--- config.mk ---
export PLATFORM = asap7
export DESIGN_NAME = frame_stats
export DESIGN_NICKNAME = d
export VERILOG_FILES = /design/src/rtl/frame_stats.sv
export SDC_FILE = /design/constraint.sdc
export NUM_CORES = 1
export LEC_CHECK = 0
export BUFFER_PORTS_ARGS = -buffer_cell BUFx2_ASAP7_75t_R
export CORE_UTILIZATION = 55
export CORNER = TC
export CTS_CLUSTER_SIZE = 16
export DETAILED_ROUTE_END_ITERATION = 7
export PLACE_DENSITY = 0.91
export SLEW_MARGIN = 20
export SYNTH_ARGS = -nofsm -noshare
export SYNTH_HDL_FRONTEND = slang
export SYNTH_SLANG_ARGS = --single-unit
--- constraint.sdc ---
# times in ps, capacitances in fF
create_clock -name CLK -period 550 [get_ports CLK]
set_input_delay 82.5 -clock CLK [delete_from_list [all_inputs] [get_ports CLK]]
set_output_delay 82.5 -clock CLK [all_outputs]
set_load 1 [all_outputs]
--- src/rtl/frame_stats.sv ---
// frame_stats: per-frame min/max/sum/count of qualifying pixels over a COLS x ROWS raster
module frame_stats #(
    parameter int ADC_W       = 14,
    parameter int COLS        = 384,
    parameter int ROWS        = 288,
    parameter bit IGNORE_ZERO = 1'b1,
    parameter int SUM_W       = ADC_W + 17,
    parameter int CNT_W       = 17
) (
    input  logic             CLK,
    input  logic             RST_N,
    input  logic             ENABLE,
    input  logic             FRAME_START,
    input  logic             PIX_VALID,
    input  logic [ADC_W-1:0] IN_ADC,
    output logic [ADC_W-1:0] MIN_OUT,
    output logic [ADC_W-1:0] MAX_OUT,
    output logic [SUM_W-1:0] SUM_OUT,
    output logic [CNT_W-1:0] CNT_OUT,
    output logic             STATS_VALID,
    output logic             BUSY,
    output logic             FRAME_ERR
);
    localparam int CW = $clog2(COLS + 1);
    localparam int RW = $clog2(ROWS + 1);
    typedef enum logic [1:0] {IDLE, ACTIVE, DONE} state_t;
    state_t state, state_nx;
    logic init, take, qual, col_wrap, last_px;
    logic [CW-1:0] col, col_b, col_nx;
    logic [RW-1:0] row, row_b, row_nx;
    logic [ADC_W-1:0] acc_min, min_b, min_nx, acc_max, max_b, max_nx;
    logic [SUM_W-1:0] acc_sum, sum_b, sum_nx;
    logic [CNT_W-1:0] acc_cnt, cnt_b, cnt_nx;
    always_comb begin
        init     = ENABLE && FRAME_START;
        take     = ENABLE && PIX_VALID && (state == ACTIVE || (state == IDLE && FRAME_START));
        qual     = take && (!IGNORE_ZERO || IN_ADC != '0);
        col_b    = init ? '0 : col;
        row_b    = init ? '0 : row;
        min_b    = init ? '1 : acc_min;
        max_b    = init ? '0 : acc_max;
        sum_b    = init ? '0 : acc_sum;
        cnt_b    = init ? '0 : acc_cnt;
        col_wrap = col_b == CW'(COLS - 1);
        last_px  = take && col_wrap && row_b == RW'(ROWS - 1);
        col_nx   = !take ? col_b : col_wrap ? '0 : col_b + CW'(1);
        row_nx   = take && col_wrap ? row_b + RW'(1) : row_b;
        min_nx   = qual && IN_ADC < min_b ? IN_ADC : min_b;
        max_nx   = qual && IN_ADC > max_b ? IN_ADC : max_b;
        sum_nx   = qual ? sum_b + SUM_W'(IN_ADC) : sum_b;
        cnt_nx   = qual ? cnt_b + CNT_W'(1) : cnt_b;
        state_nx = !ENABLE ? IDLE : last_px ? DONE : (init || state == ACTIVE) ? ACTIVE : IDLE;
    end
    always_ff @(posedge CLK) begin
        if (!RST_N) begin
            state       <= IDLE;
            col         <= '0;
            row         <= '0;
            acc_min     <= '0;
            acc_max     <= '0;
            acc_sum     <= '0;
            acc_cnt     <= '0;
            MIN_OUT     <= '0;
            MAX_OUT     <= '0;
            SUM_OUT     <= '0;
            CNT_OUT     <= '0;
            STATS_VALID <= 1'b0;
            BUSY        <= 1'b0;
            FRAME_ERR   <= 1'b0;
        end else begin
            state       <= state_nx;
            col         <= col_nx;
            row         <= row_nx;
            acc_min     <= min_nx;
            acc_max     <= max_nx;
            acc_sum     <= sum_nx;
            acc_cnt     <= cnt_nx;
            BUSY        <= state_nx == ACTIVE;
            STATS_VALID <= state_nx == DONE;
            FRAME_ERR   <= !ENABLE ? 1'b0 : (init && state == ACTIVE) ? 1'b1 : FRAME_ERR;
            // results land with the pulse; an empty frame reports zero, not the all-ones seed
            if (state_nx == DONE) begin
                MIN_OUT <= cnt_nx == '0 ? '0 : min_nx;
                MAX_OUT <= max_nx;
                SUM_OUT <= sum_nx;
                CNT_OUT <= cnt_nx;
            end
        end
    end
endmodule
# [Word-level counts from Yosys, hierarchy flattened]
# Index checks and enable logic that the tools add are counted.
[totals] reg_bits=175 inputBits=19 output_inout_bits=79 wordCells=58
[op_classes] n_addsub=4 order_cmp=2 eq_ne=5 n_mux=17 reduce_logical=16
[ops] operator="14-bit two-way mux" n=5
[ops] operator="31-bit two-way mux" n=2
[ops] operator="9-bit two-way mux" n=5
[ops] operator="17-bit two-way mux" n=2
[ops] operator="31-bit by 14-bit adder with 31-bit output" n=1
[ops] operator="9-bit by 1-bit adder with 9-bit output (second input constant)" n=2
[ops] operator="9-bit equality test (second input constant)" n=2
[ops] operator="17-bit by 1-bit adder with 17-bit output (second input constant)" n=1
[ops] operator="17-bit zero test" n=1
[ops] operator="14-bit > comparator" n=1
[ops] operator="14-bit < comparator" n=1
[ops] operator="14-bit nonzero test" n=1
[ops] operator="1-bit logical AND" n=10
[ops] operator="2-bit by 1-bit equality test with 1-bit output (second input constant)" n=2
[ops] operator="2-bit two-way mux" n=2
[ops] operator="2-bit equality test (second input constant)" n=1
[ops] operator="2-bit zero test" n=1
[ops] operator="1-bit logical OR" n=2
[ops] operator="2-bit AND reduction" n=1
[ops] operator="1-bit two-way mux" n=1

# [Depth between registers and ports, before layout]
# Gate-level depths: netlist (run 1).
[depth] ltp_word=9 ltp_mapped=17 depth_no_buf=12

# [Least setup slack after synthesis (run 1)]
# No wires, ideal clock.
[synth_timing] kind="input to register" startpoint="input port ENABLE" endpoint="register SUM_OUT[30]" setup_time_ps=6.8 t_arrival_ps=600.1 required_ps=543.2 path_slack_ps=-56.9 path_stages=17 n_path_buf=5 cell_sequence="BUFx3 -> BUFx2 -> NAND2x1 -> BUFx2 -> BUFx2 -> BUFx2 -> AND2x2 -> FAx1 -> INVx1 -> AO32x1 -> OA22x2 -> AND3x1 -> OA211x2 -> AO22x1 -> AND5x1 -> XNOR2x2 -> OA211x2"
[synth_via] elab_chain_cells=8 elab_cells_between_ends=18 classes_between="add/sub: 1; eq/ne: 3; mux: 7; reduce/logical: 7"
[synth_lines] item="start: declaration" line_no="12" rtl="input logic ENABLE,"
[synth_lines] item="branches (longest 8 deep; another with 31-bit by 14-bit adder with 31-bit output)"
[synth_lines] item="end signal: assignment" line_no="85" rtl="SUM_OUT <= sum_nx;"
[synth_lines] item="end: declaration" line_no="18" rtl="output logic [SUM_W-1:0] SUM_OUT,"
# Several ways; the timed one is not identified.
# A chain may end at the register's enable or synchronous reset.

==> results of run 1 <==
-- worst reg2reg max path: cells and delay by family (launching register included) --
| kind | cells | stage delay (ps) |
|---|---|---|
| compound gates | 1 | 38 |
| simple gates | 6 | 321 |
| buf+inv | 2 | 68 |
| flops | 1 | 67 |
-- where the power goes --
| part | leakage [nW] | switching (mW) | internal (mW) |
|---|---|---|---|
| sequential | 38.0 | 0.00703 | 0.379 |
| clock | 9.21 | 0.164 | 0.205 |
| combinational | 123 | 0.0577 | 0.0515 |
-- placed cells by master, fill, tap and decap left out, drive strengths merged, types with 10 or more instances in the layout --
cell type  instances
OA31              13
INV              151
BUF              157
AND2             119
NAND2             42
AO21              95
XOR2              13
AND3              59
OA211             70
OA21             107
AOI21             15
NOR2              52
OR4               25
OR5               17
NAND3             16
AOI211            10
DFFHQN           173
OR2               17
AO32              24
OR3               42
AND4              21
XNOR2             60
-- state kept, by name, summed over array words and instances (netlist names) --
name         count
CNT_OUT         17
FRAME_ERR        1
MAX_OUT         14
MIN_OUT         14
STATS_VALID      1
SUM_OUT         31
acc_cnt         17
acc_max         14
acc_min         14
acc_sum         31
col              9
row              9
state            1
-- worst paths after layout --
path                                   from     endpoint
worst max-delay path            STATS_VALID  MAX_OUT[10]
worst max register to register  STATS_VALID  MAX_OUT[10]
worst min register to register   MIN_OUT[9]   MIN_OUT[9]
worst min-delay path                 ENABLE     state[0]
-- cell usage after synthesis (7+ instances only) --
cell      count
AOI211x1     10
OR2x2        17
AO21x1       95
OAI21x1       7
BUFx3         9
AO221x1       7
NAND3x1      16
OR4x1        25
XOR2x2       13
XNOR2x2      60
OR3x1        42
NAND2x1      42
AND4x1       21
AND3x1       58
AO32x1       24
INVx1       144
BUFx2        86
DFFHQNx1    173
NOR2x1       51
AOI21x1      15
OA211x2      70
OA21x2      107
OR5x1        17
AND2x2      119
OA31x2       13
-- routing by layer --
metal  global-route usage  routed length [µm]  vias up
M3                 0.2267                1636      920
M6                      0                   3        0
M4                0.02812                 426      102
M1                      -                   -     4501
M5                0.02245                  71        2
M2                 0.2608                1194     6303
M7                      0                   0        -
-- cell type report --
cell class                      count  area share
Tap cell                          124     0.02126
Timing Repair Buffer              135     0.06328
Inverter                          144     0.03704
Sequential cell                   173      0.2967
Multi-Input combinational cell    855      0.5418
Clock buffer                       22     0.02915
Clock inverter                     10     0.01080
-- metrics by stage --
step	utilization	power, mW
after floorplan	-	0.4959
after global placement	0.5807	0.5063
after detailed placement	0.5807	0.5074
after CTS	0.6049	0.8655
after global routing	0.6049	0.8798
final	0.6049	0.8647
-- cell families (layout without fill, tap and decap cells) --
logic type,after synthesis,in the layout,synth area share
AO/OA/AOI/OAI,364,364,0.2619
adder cells (fa/ha/maj),4,4,0.003822
flip-flops,173,173,0.3225
AND/OR/NAND/NOR,414,414,0.2479
buffers and inverters,243,311,0.08893
XOR/XNOR,73,73,0.07485
==> results_dict.tcl, run 1 <==
set metrics [dict create \
    clock_sinks 173 \
    end_kind "flip-flop" \
    critPathKind "flip-flop to flip-flop" \
    drtIter0Drc 326 \
    multiInputGateArea_um2 92.13 \
    whs_ps 50.40 \
    setup_viol 0 \
    fin_crit_ps 501.4 \
    p_leak_nw 169.9 \
    via_count 11830 \
    final_antenna_net_count 0 \
    synth_nets 1291 \
    hpwl_um 2368 \
    die_area_um2 355.8 \
    dp_slack_ps 28.14 \
    grt.overflow.total 0 \
    yosysSeqAreaShare 0.3225 \
    relSlewSlack 0.3297 \
    fin_tns_setup_ps 0 \
    port_buffers 97 \
    area_growth_pct 8.716 \
    min_period_over_period 0.9117 \
    grtUsageTotal 0.1109 \
    drive_above_1_share 0.4332 \
    syn_area_um2 156.4 \
    grt_first_pass_wirelength_um 5215 \
    ctsHtreeMaxLevel 4 \
    ff_latch_area_um2 50.45 \
    critPathMaxFanout 18 \
    cp_cell_sequence "INVx1 > OR5x1 > OR4x1 > OR4x1 > OR3x1 > OR3x1 > OR2x2 > BUFx3 > OA31x2" \
    cts_buffer_depth 2 \
    yosys-top-cells-area "DFFHQNx1 32%, OA21x2 7.0%, AND2x2 6.7%, XNOR2x2 6.2%, AO21x1 5.3%" \
    hold_violations 0 \
    slew_viol_final 0 \
    routed_wl_um 3331 \
    dp.cells 1431 \
    drv_cap 0 \
    grt_setup_unrepaired "no" \
    initial_core_util 0.5564 \
    yosysUniqueCellTypes 41 \
    yosys.area.top_type "DFFHQNx1" \
    cts_buffers 17 \
    cts_tree "built" \
    drcViolationCount 0 \
    ys_warn_count 1 \
    cp_slowest_cell "DFFHQNx1" \
    synth_area_per_cell_um2 0.1231 \
    vdd_drop_max_mv 2.498 \
    io_pins 98 \
    vias_per_cell 8.085 \
    post_cts.repair.setup_buffers 0 \
    ys_ff_latch 173 \
    syn_inst 1271 \
    cp_num_buf_inv 2 \
    power_density_nw_per_um2 5085 \
    fin_nets 1346 \
    clk_latency_ps 89 \
    core_area_um2 281.1 \
    fin_skew_ps 7.783 \
    dpl_cell_area_um2 163.3 \
    die_w_um 18.86 \
    first_pass_iters 4 \
    reg2reg_setup_slack_ps 49 \
    synth.top_cell.area_share 0.3225 \
    synth_ff_type "DFFHQNx1" \
    timing.critical_path.arrival_ps 582 \
    stdcell_count 1463 \
    place.gp.congestion 0.6224 \
    crit_cells 9 \
    die_height_um 18.86 \
    cpPeakStageDelay_ps 67 \
    fmax_mhz 1994 \
    setup_slack_ps 48.56 \
    worstPathRequired_ps 631 \
    grt_max_degree 82 \
    min_delay_path_depth 3 \
    status "finished, final reports clean" \
    fin_area_um2 170.0 \
    clk_pin_slew_ps 20 \
    n_antenna_cell 0 \
    cts_hold_buf 0 \
    cts_resized 0 \
    wire_per_inst_um 2.277 \
    grt_pass1_vias 10510 \
    hold_path_class "input pin to flip-flop" \
    async_flop_share 0 \
    tightest_slew_ps 214.5 \
    rows 62 \
    rr_worst_depth 9 \
    cp_top_family "simple AND/OR/NAND/NOR gates" \
    nFillCells 1323 \
    root_buffer "BUFx4" \
    setup.worst_path.start_class "flip-flop" \
]
Power figures use the tool's default switching activity.
==> inputs of run 2 (changes only) <==
--- a/config.mk
+++ b/config.mk
@@ -8,6 +8,7 @@
 export BUFFER_PORTS_ARGS = -buffer_cell BUFx2_ASAP7_75t_R
 export CORE_UTILIZATION = 55
 export CORNER = TC
+export CTS_BUF_LIST = BUFx8_ASAP7_75t_R BUFx16f_ASAP7_75t_R
 export CTS_CLUSTER_SIZE = 16
 export DETAILED_ROUTE_END_ITERATION = 7
 export PLACE_DENSITY = 0.91
==> run 2 against run 1 <==
Setup slack lost 2.8 ps. Non-clock buffer count stayed put. Cell count is the same. First-iteration DRC count is 3.7% lower. Register-to-register slack worse by 3 ps. Wire length up 0.66%. Clock skew up 2.8 ps. Global-route usage increased by 0.12 points. Die area unchanged. Sequential power about the same.
==> results_dict.tcl, run 2 (synthesis results as in run 1) <==
set metrics [dict create \
    ctsHtreeMaxLevel 4 \
    rows 62 \
    fin_tns_setup_ps 0 \
    grt_max_degree 82 \
    drtIter0Drc 314 \
    rr_worst_depth 9 \
    routed_wl_um 3353 \
    cpPeakStageDelay_ps 67 \
    post_cts.repair.setup_buffers 0 \
    fin_nets 1346 \
    final_antenna_net_count 0 \
    cts_hold_buf 0 \
    critPathMaxFanout 18 \
    min_to "acc_min[0]" \
    power_density_nw_per_um2 5463 \
    cts_buffer_depth 2 \
    cp_cell_sequence "INVx1 > OR5x1 > OR4x1 > OR4x1 > OR3x1 > OR3x1 > OR2x2 > BUFx3 > OA31x2" \
    tightest_slew_ps 178.4 \
    clk_latency_ps 83 \
    cts_resized 0 \
    drive_above_1_share 0.4324 \
    core_area_um2 281.1 \
    relSlewSlack 0.4426 \
    setup.worst_path.start_class "flip-flop" \
    min_delay_path_depth 3 \
    io_pins 98 \
    reg.largest.list "SUM_OUT x31, acc_sum x31" \
    die_w_um 18.86 \
    cts_buffers 17 \
    die_height_um 18.86 \
    root_buffer "BUFx8" \
    initial_core_util 0.5564 \
    grt_first_pass_wirelength_um 5240 \
    reg2reg_to "MAX_OUT[10]" \
    grt_setup_unrepaired "no" \
    drv_cap 0 \
    min_period_over_period 0.9168 \
    grt_pass1_vias 10540 \
    first_pass_iters 4 \
    grtUsageTotal 0.1121 \
    fin_skew_ps 10.60 \
    r2r-start "STATS_VALID" \
    status "finished, final reports clean" \
    port_buffers 97 \
    worstPathRequired_ps 623 \
    holdCritStartpoint "IN_ADC[0]" \
    swShare 0.2625 \
    cts_tree "built" \
    end_kind "flip-flop" \
    cp_top_family "simple AND/OR/NAND/NOR gates" \
    timing.critical_path.arrival_ps 577 \
    power.clock.fraction 0.468 \
    hold_path_class "input pin to flip-flop" \
    die_area_um2 355.8 \
    seqPwrFrac 0.415 \
    drcViolationCount 0 \
    dpl_cell_area_um2 163.3 \
    hpwl_um 2368 \
    clk_pin_slew_ps 15 \
    cp_slowest_cell "DFFHQNx1" \
    fmax_mhz 1983 \
    switchingPower_mw 0.2459 \
    vias_per_cell 8.066 \
    p_int_mw 0.6906 \
    hold_violations 0 \
    via_count 11800 \
    slew_viol_final 0 \
    fin_area_um2 171.5 \
    p_leak_nw 172.3 \
    vdd_drop_max_mv 3.282 \
    reg2reg_setup_slack_ps 46 \
    final_common_cell "DFFHQNx1" \
    grt.overflow.total 0 \
    mostFrequentLayoutCells "173 x DFFHQNx1, 145 x INVx1, 119 x AND2x2, 107 x OA21x2, 96 x BUFx2" \
    clock_sinks 173 \
    wire_per_inst_um 2.292 \
    p_comb_frac 0.117 \
    setup_viol 0 \
    cp_num_buf_inv 2 \
    n_antenna_cell 0 \
    area_growth_pct 9.620 \
    critPathKind "flip-flop to flip-flop" \
    fin_crit_ps 504.3 \
    place.gp.congestion 0.6224 \
]
-- run 2: through the flow --
stage                 util  hold slack, ps  power (mW)  cells  worst slack (ps)
floorplan                -           65.07      0.4959   1271            0.5372
global placement    0.5807           66.91      0.5063   1431             29.94
detailed placement  0.5807           67.12      0.5074   1431             28.14
CTS                 0.6099           58.07      0.9367   1463             53.98
global route        0.6099           59.56      0.9519   1463             39.50
finish              0.6099           61.03      0.9367   1463             45.74
-- run 2: power by group through the flow --
stage	clock, mW	combinational [mW]	sequential [mW]
after floorplan	0	0.0970	0.399
after global placement	0	0.106	0.400
after CTS	0.439	0.108	0.389
after detailed placement	0	0.107	0.400
final	0.439	0.109	0.389
after global routing	0.450	0.113	0.389
-- run 2: worst max path at each step --
stage          slack [ps]   startpoint     endpoint  cells after the start
6_report               46  STATS_VALID  MAX_OUT[10]                      9
5_1_grt                40  STATS_VALID  MAX_OUT[10]                      9
4_1_cts                54  STATS_VALID  MAX_OUT[10]                      9
2_1_floorplan         0.5       ENABLE  SUM_OUT[30]                     17
3_5_place_dp           28    PIX_VALID  MAX_OUT[10]                     10
3_3_place_gp           30    PIX_VALID   MAX_OUT[8]                     10
-- run 2: layer usage --
metal  share of wire  up-vias  wire, µm  GRT usage
M3              0.49      919      1647     0.2297
M5             0.026        0        87    0.02656
M6                 0        0         0          0
M2              0.35     6269      1179     0.2576
M7                 0        -         0          0
M1                 -     4501         -          -
M4              0.13      112       438    0.03019
-- run 2: layout make-up --
class / count / area [µm²]
sequential: 173 / 50.45
tap: 124 / 3.616
timing repair buffer: 135 / 10.76
clock inverter: 12 / 1.939
multi-input combinational: 855 / 92.13
clock buffer: 20 / 6.269
fill: 1297 / 109.7
inverter: 144 / 6.299
-- run 2: worst min-delay path, cell delays in order --
cell and delay [ps]:
BUFx2 28, OA21x2 30, AND2x2 18
==> inputs of run 3 (changes only) <==
==> constraint.sdc (replaced) <==
# times in ps, capacitances in fF
create_clock -name CLK -period 550 [get_ports CLK]
set_input_delay 0 -clock CLK [delete_from_list [all_inputs] [get_ports CLK]]
set_output_delay 0 -clock CLK [all_outputs]
set_load 1 [all_outputs]
==> run 3 against run 2 <==
The flow now finishes with violations (hold timing). Worst hold slack got worse by 64 ps. Global-route usage about the same. Highest routed layer is now M7. Final area increased by 0.63%. Largest cell class unchanged. Maximum frequency about the same. Clock power increased by 2%. Critical endpoint is now CNT_OUT[2]. Register-to-register slack about the same. Sequential power about the same.
==> results_dict.tcl, run 3 (synthesis results as in run 1) <==
set metrics [dict create \
    vias_per_cell 8.058 \
    area_growth_pct 10.31 \
    fin_crit_ps 503.9 \
    timing.critical_path.arrival_ps 576 \
    min_period_over_period 0.9162 \
    tightest_slew_ps 237.4 \
    hold_path_class "input pin to flip-flop" \
    final_common_cell "DFFHQNx1" \
    p_leak_nw 172.0 \
    post_cts.repair.setup_buffers 0 \
    hpwl_um 2289 \
    ctsHtreeMaxLevel 4 \
    dp.cells 1416 \
    clock_sinks 173 \
    die_area_um2 355.8 \
    setup.worst_path.start_class "flip-flop" \
    drt-m2-wl_um 1198 \
    fin_tns_setup_ps 0 \
    n_antenna_cell 0 \
    grt_setup_unrepaired "no" \
    end_kind "flip-flop" \
    core_area_um2 281.1 \
    drtIter0Drc 437 \
    stdcell_count 1471 \
    cts_buffers 17 \
    cts_tree "built" \
    cp_top_family "simple AND/OR/NAND/NOR gates" \
    slew_viol_final 0 \
    drive_above_1_share 0.4350 \
    critPathKind "flip-flop to flip-flop" \
    setup_viol 0 \
    vdd_drop_max_mv 2.959 \
    grt.overflow.total 0 \
    setup_slack_ps 46.11 \
    fmax_mhz 1985 \
    status "complete, but fails checks" \
    die_height_um 18.86 \
    nFillCells 1261 \
    reg.largest.list "SUM_OUT x31, acc_sum x31" \
    route.m3.wl_um 1666 \
    grt_max_degree 102 \
    whs_ps -3.022 \
    io_pins 98 \
    clk_latency_ps 85 \
    mostFrequentLayoutCells "173 x DFFHQNx1, 144 x INVx1, 119 x AND2x2, 119 x BUFx2, 107 x OA21x2" \
    wl_m4_um 394 \
    ff_latch_area_um2 50.45 \
    port_buffers 97 \
    hold_violations 2 \
    worstPathRequired_ps 622 \
    first_pass_iters 4 \
    initial_core_util 0.5564 \
    fin_skew_ps 11.24 \
    grtUsageTotal 0.1121 \
    failed_checks "hold timing" \
    drv_cap 0 \
    rows 62 \
    relSlewSlack 0.2581 \
    final_antenna_net_count 0 \
    fin_nets 1354 \
    die_w_um 18.86 \
    cp_slowest_cell "OR5x1" \
    cpPeakStageDelay_ps 65 \
    clk_pin_slew_ps 17 \
    cts_buffer_depth 2 \
    power_density_nw_per_um2 5478 \
    critPathMaxFanout 22 \
    place.gp.congestion 0.5879 \
    via_count 11850 \
    grt_first_pass_wirelength_um 5271 \
    dp_slack_ps 61.12 \
    root_buffer "BUFx8" \
    wire_per_inst_um 2.278 \
    drcViolationCount 0 \
    cp_cell_sequence "INVx1 > OR5x1 > OR2x2 > OR5x1 > OR2x2 > OR5x1 > OR2x2 > BUFx3 > AO21x1 > OA211x2" \
    cp_num_buf_inv 2 \
    grt_pass1_vias 10670 \
    multiInputGateArea_um2 92.06 \
    routed_wl_um 3351 \
]
run 3: cell types whose count changed in the layout (fill, tap and decap cells not counted), moves of 2 or more:
cell / before / now
BUFx2: 96 / 119
CKINVDCx8: 1 / 3
INVx5: 0 / 2
INVx6: 6 / 1
BUFx6f: 6 / 4
BUFx3: 33 / 20
run 3: routing by layer:
metal	vias up	track usage	part of all wire
M7	-	0.001256	0.0012
M6	2	0	0
M5	2	0.02770	0.026
M4	103	0.02833	0.12
M3	875	0.2275	0.50
M2	6355	0.2602	0.36
M1	4517	-	-
run 3: final timing paths:
kind | startpoint | to | slack [ps] | cells past startpoint
setup / recovery | STATS_VALID | CNT_OUT[2] | 46 | 10
hold / removal | PIX_VALID | col[0] | -3 | 6
setup reg to reg | STATS_VALID | CNT_OUT[2] | 46 | 10
hold reg to reg | MIN_OUT[0] | MIN_OUT[0] | 67 | 2
run 3: through the flow:
step	total power, mW	utilization	hold slack (ps)	instance area (µm²)
2_1_floorplan	0.4953	-	26.57	156.4
3_3_place_gp	0.5032	0.5754	56.02	161.8
3_5_place_dp	0.5047	0.5754	56.50	161.8
4_1_cts	0.9443	0.6137	0.4472	172.5
5_1_grt	0.9607	0.6137	0.1642	172.5
6_report	0.9452	0.6137	-3.022	172.5
run 3: what timing repair did:
action,in CTS,in global routing
endpoints found under the setup margin,0,0
endpoints found under the hold margin,48,0
hold buffers,23,0
gates resized for setup,0,0
run 3: power breakdown:
| part | internal, mW | total (mW) | switching [mW] | leakage [nW] |
|---|---|---|---|---|
| Sequential | 0.381 | 0.389 | 0.00720 | 38.0 |
| Clock | 0.260 | 0.448 | 0.188 | 11.9 |
| Combinational | 0.0514 | 0.109 | 0.0575 | 122 |
| Total | 0.692 | 0.945 | 0.253 | 172 |
run 3: cell type report:
type                    instances  share of cell area
clock buffers                  20             0.03634
repair buffers                143             0.06380
well taps                     124             0.02096
multi-input cells             855              0.5335
clock inverters                12             0.01648
flip-flops and latches        173              0.2924
inverters                     144             0.03650
run 3: worst reg2reg max path: cells and delay by family (launching register included):
kind	cells	stage delay [ps]
and+or+nand+nor	6	298
buffers and inverters	2	70
DFF	1	62
AOI/OAI and AO/OA	2	62
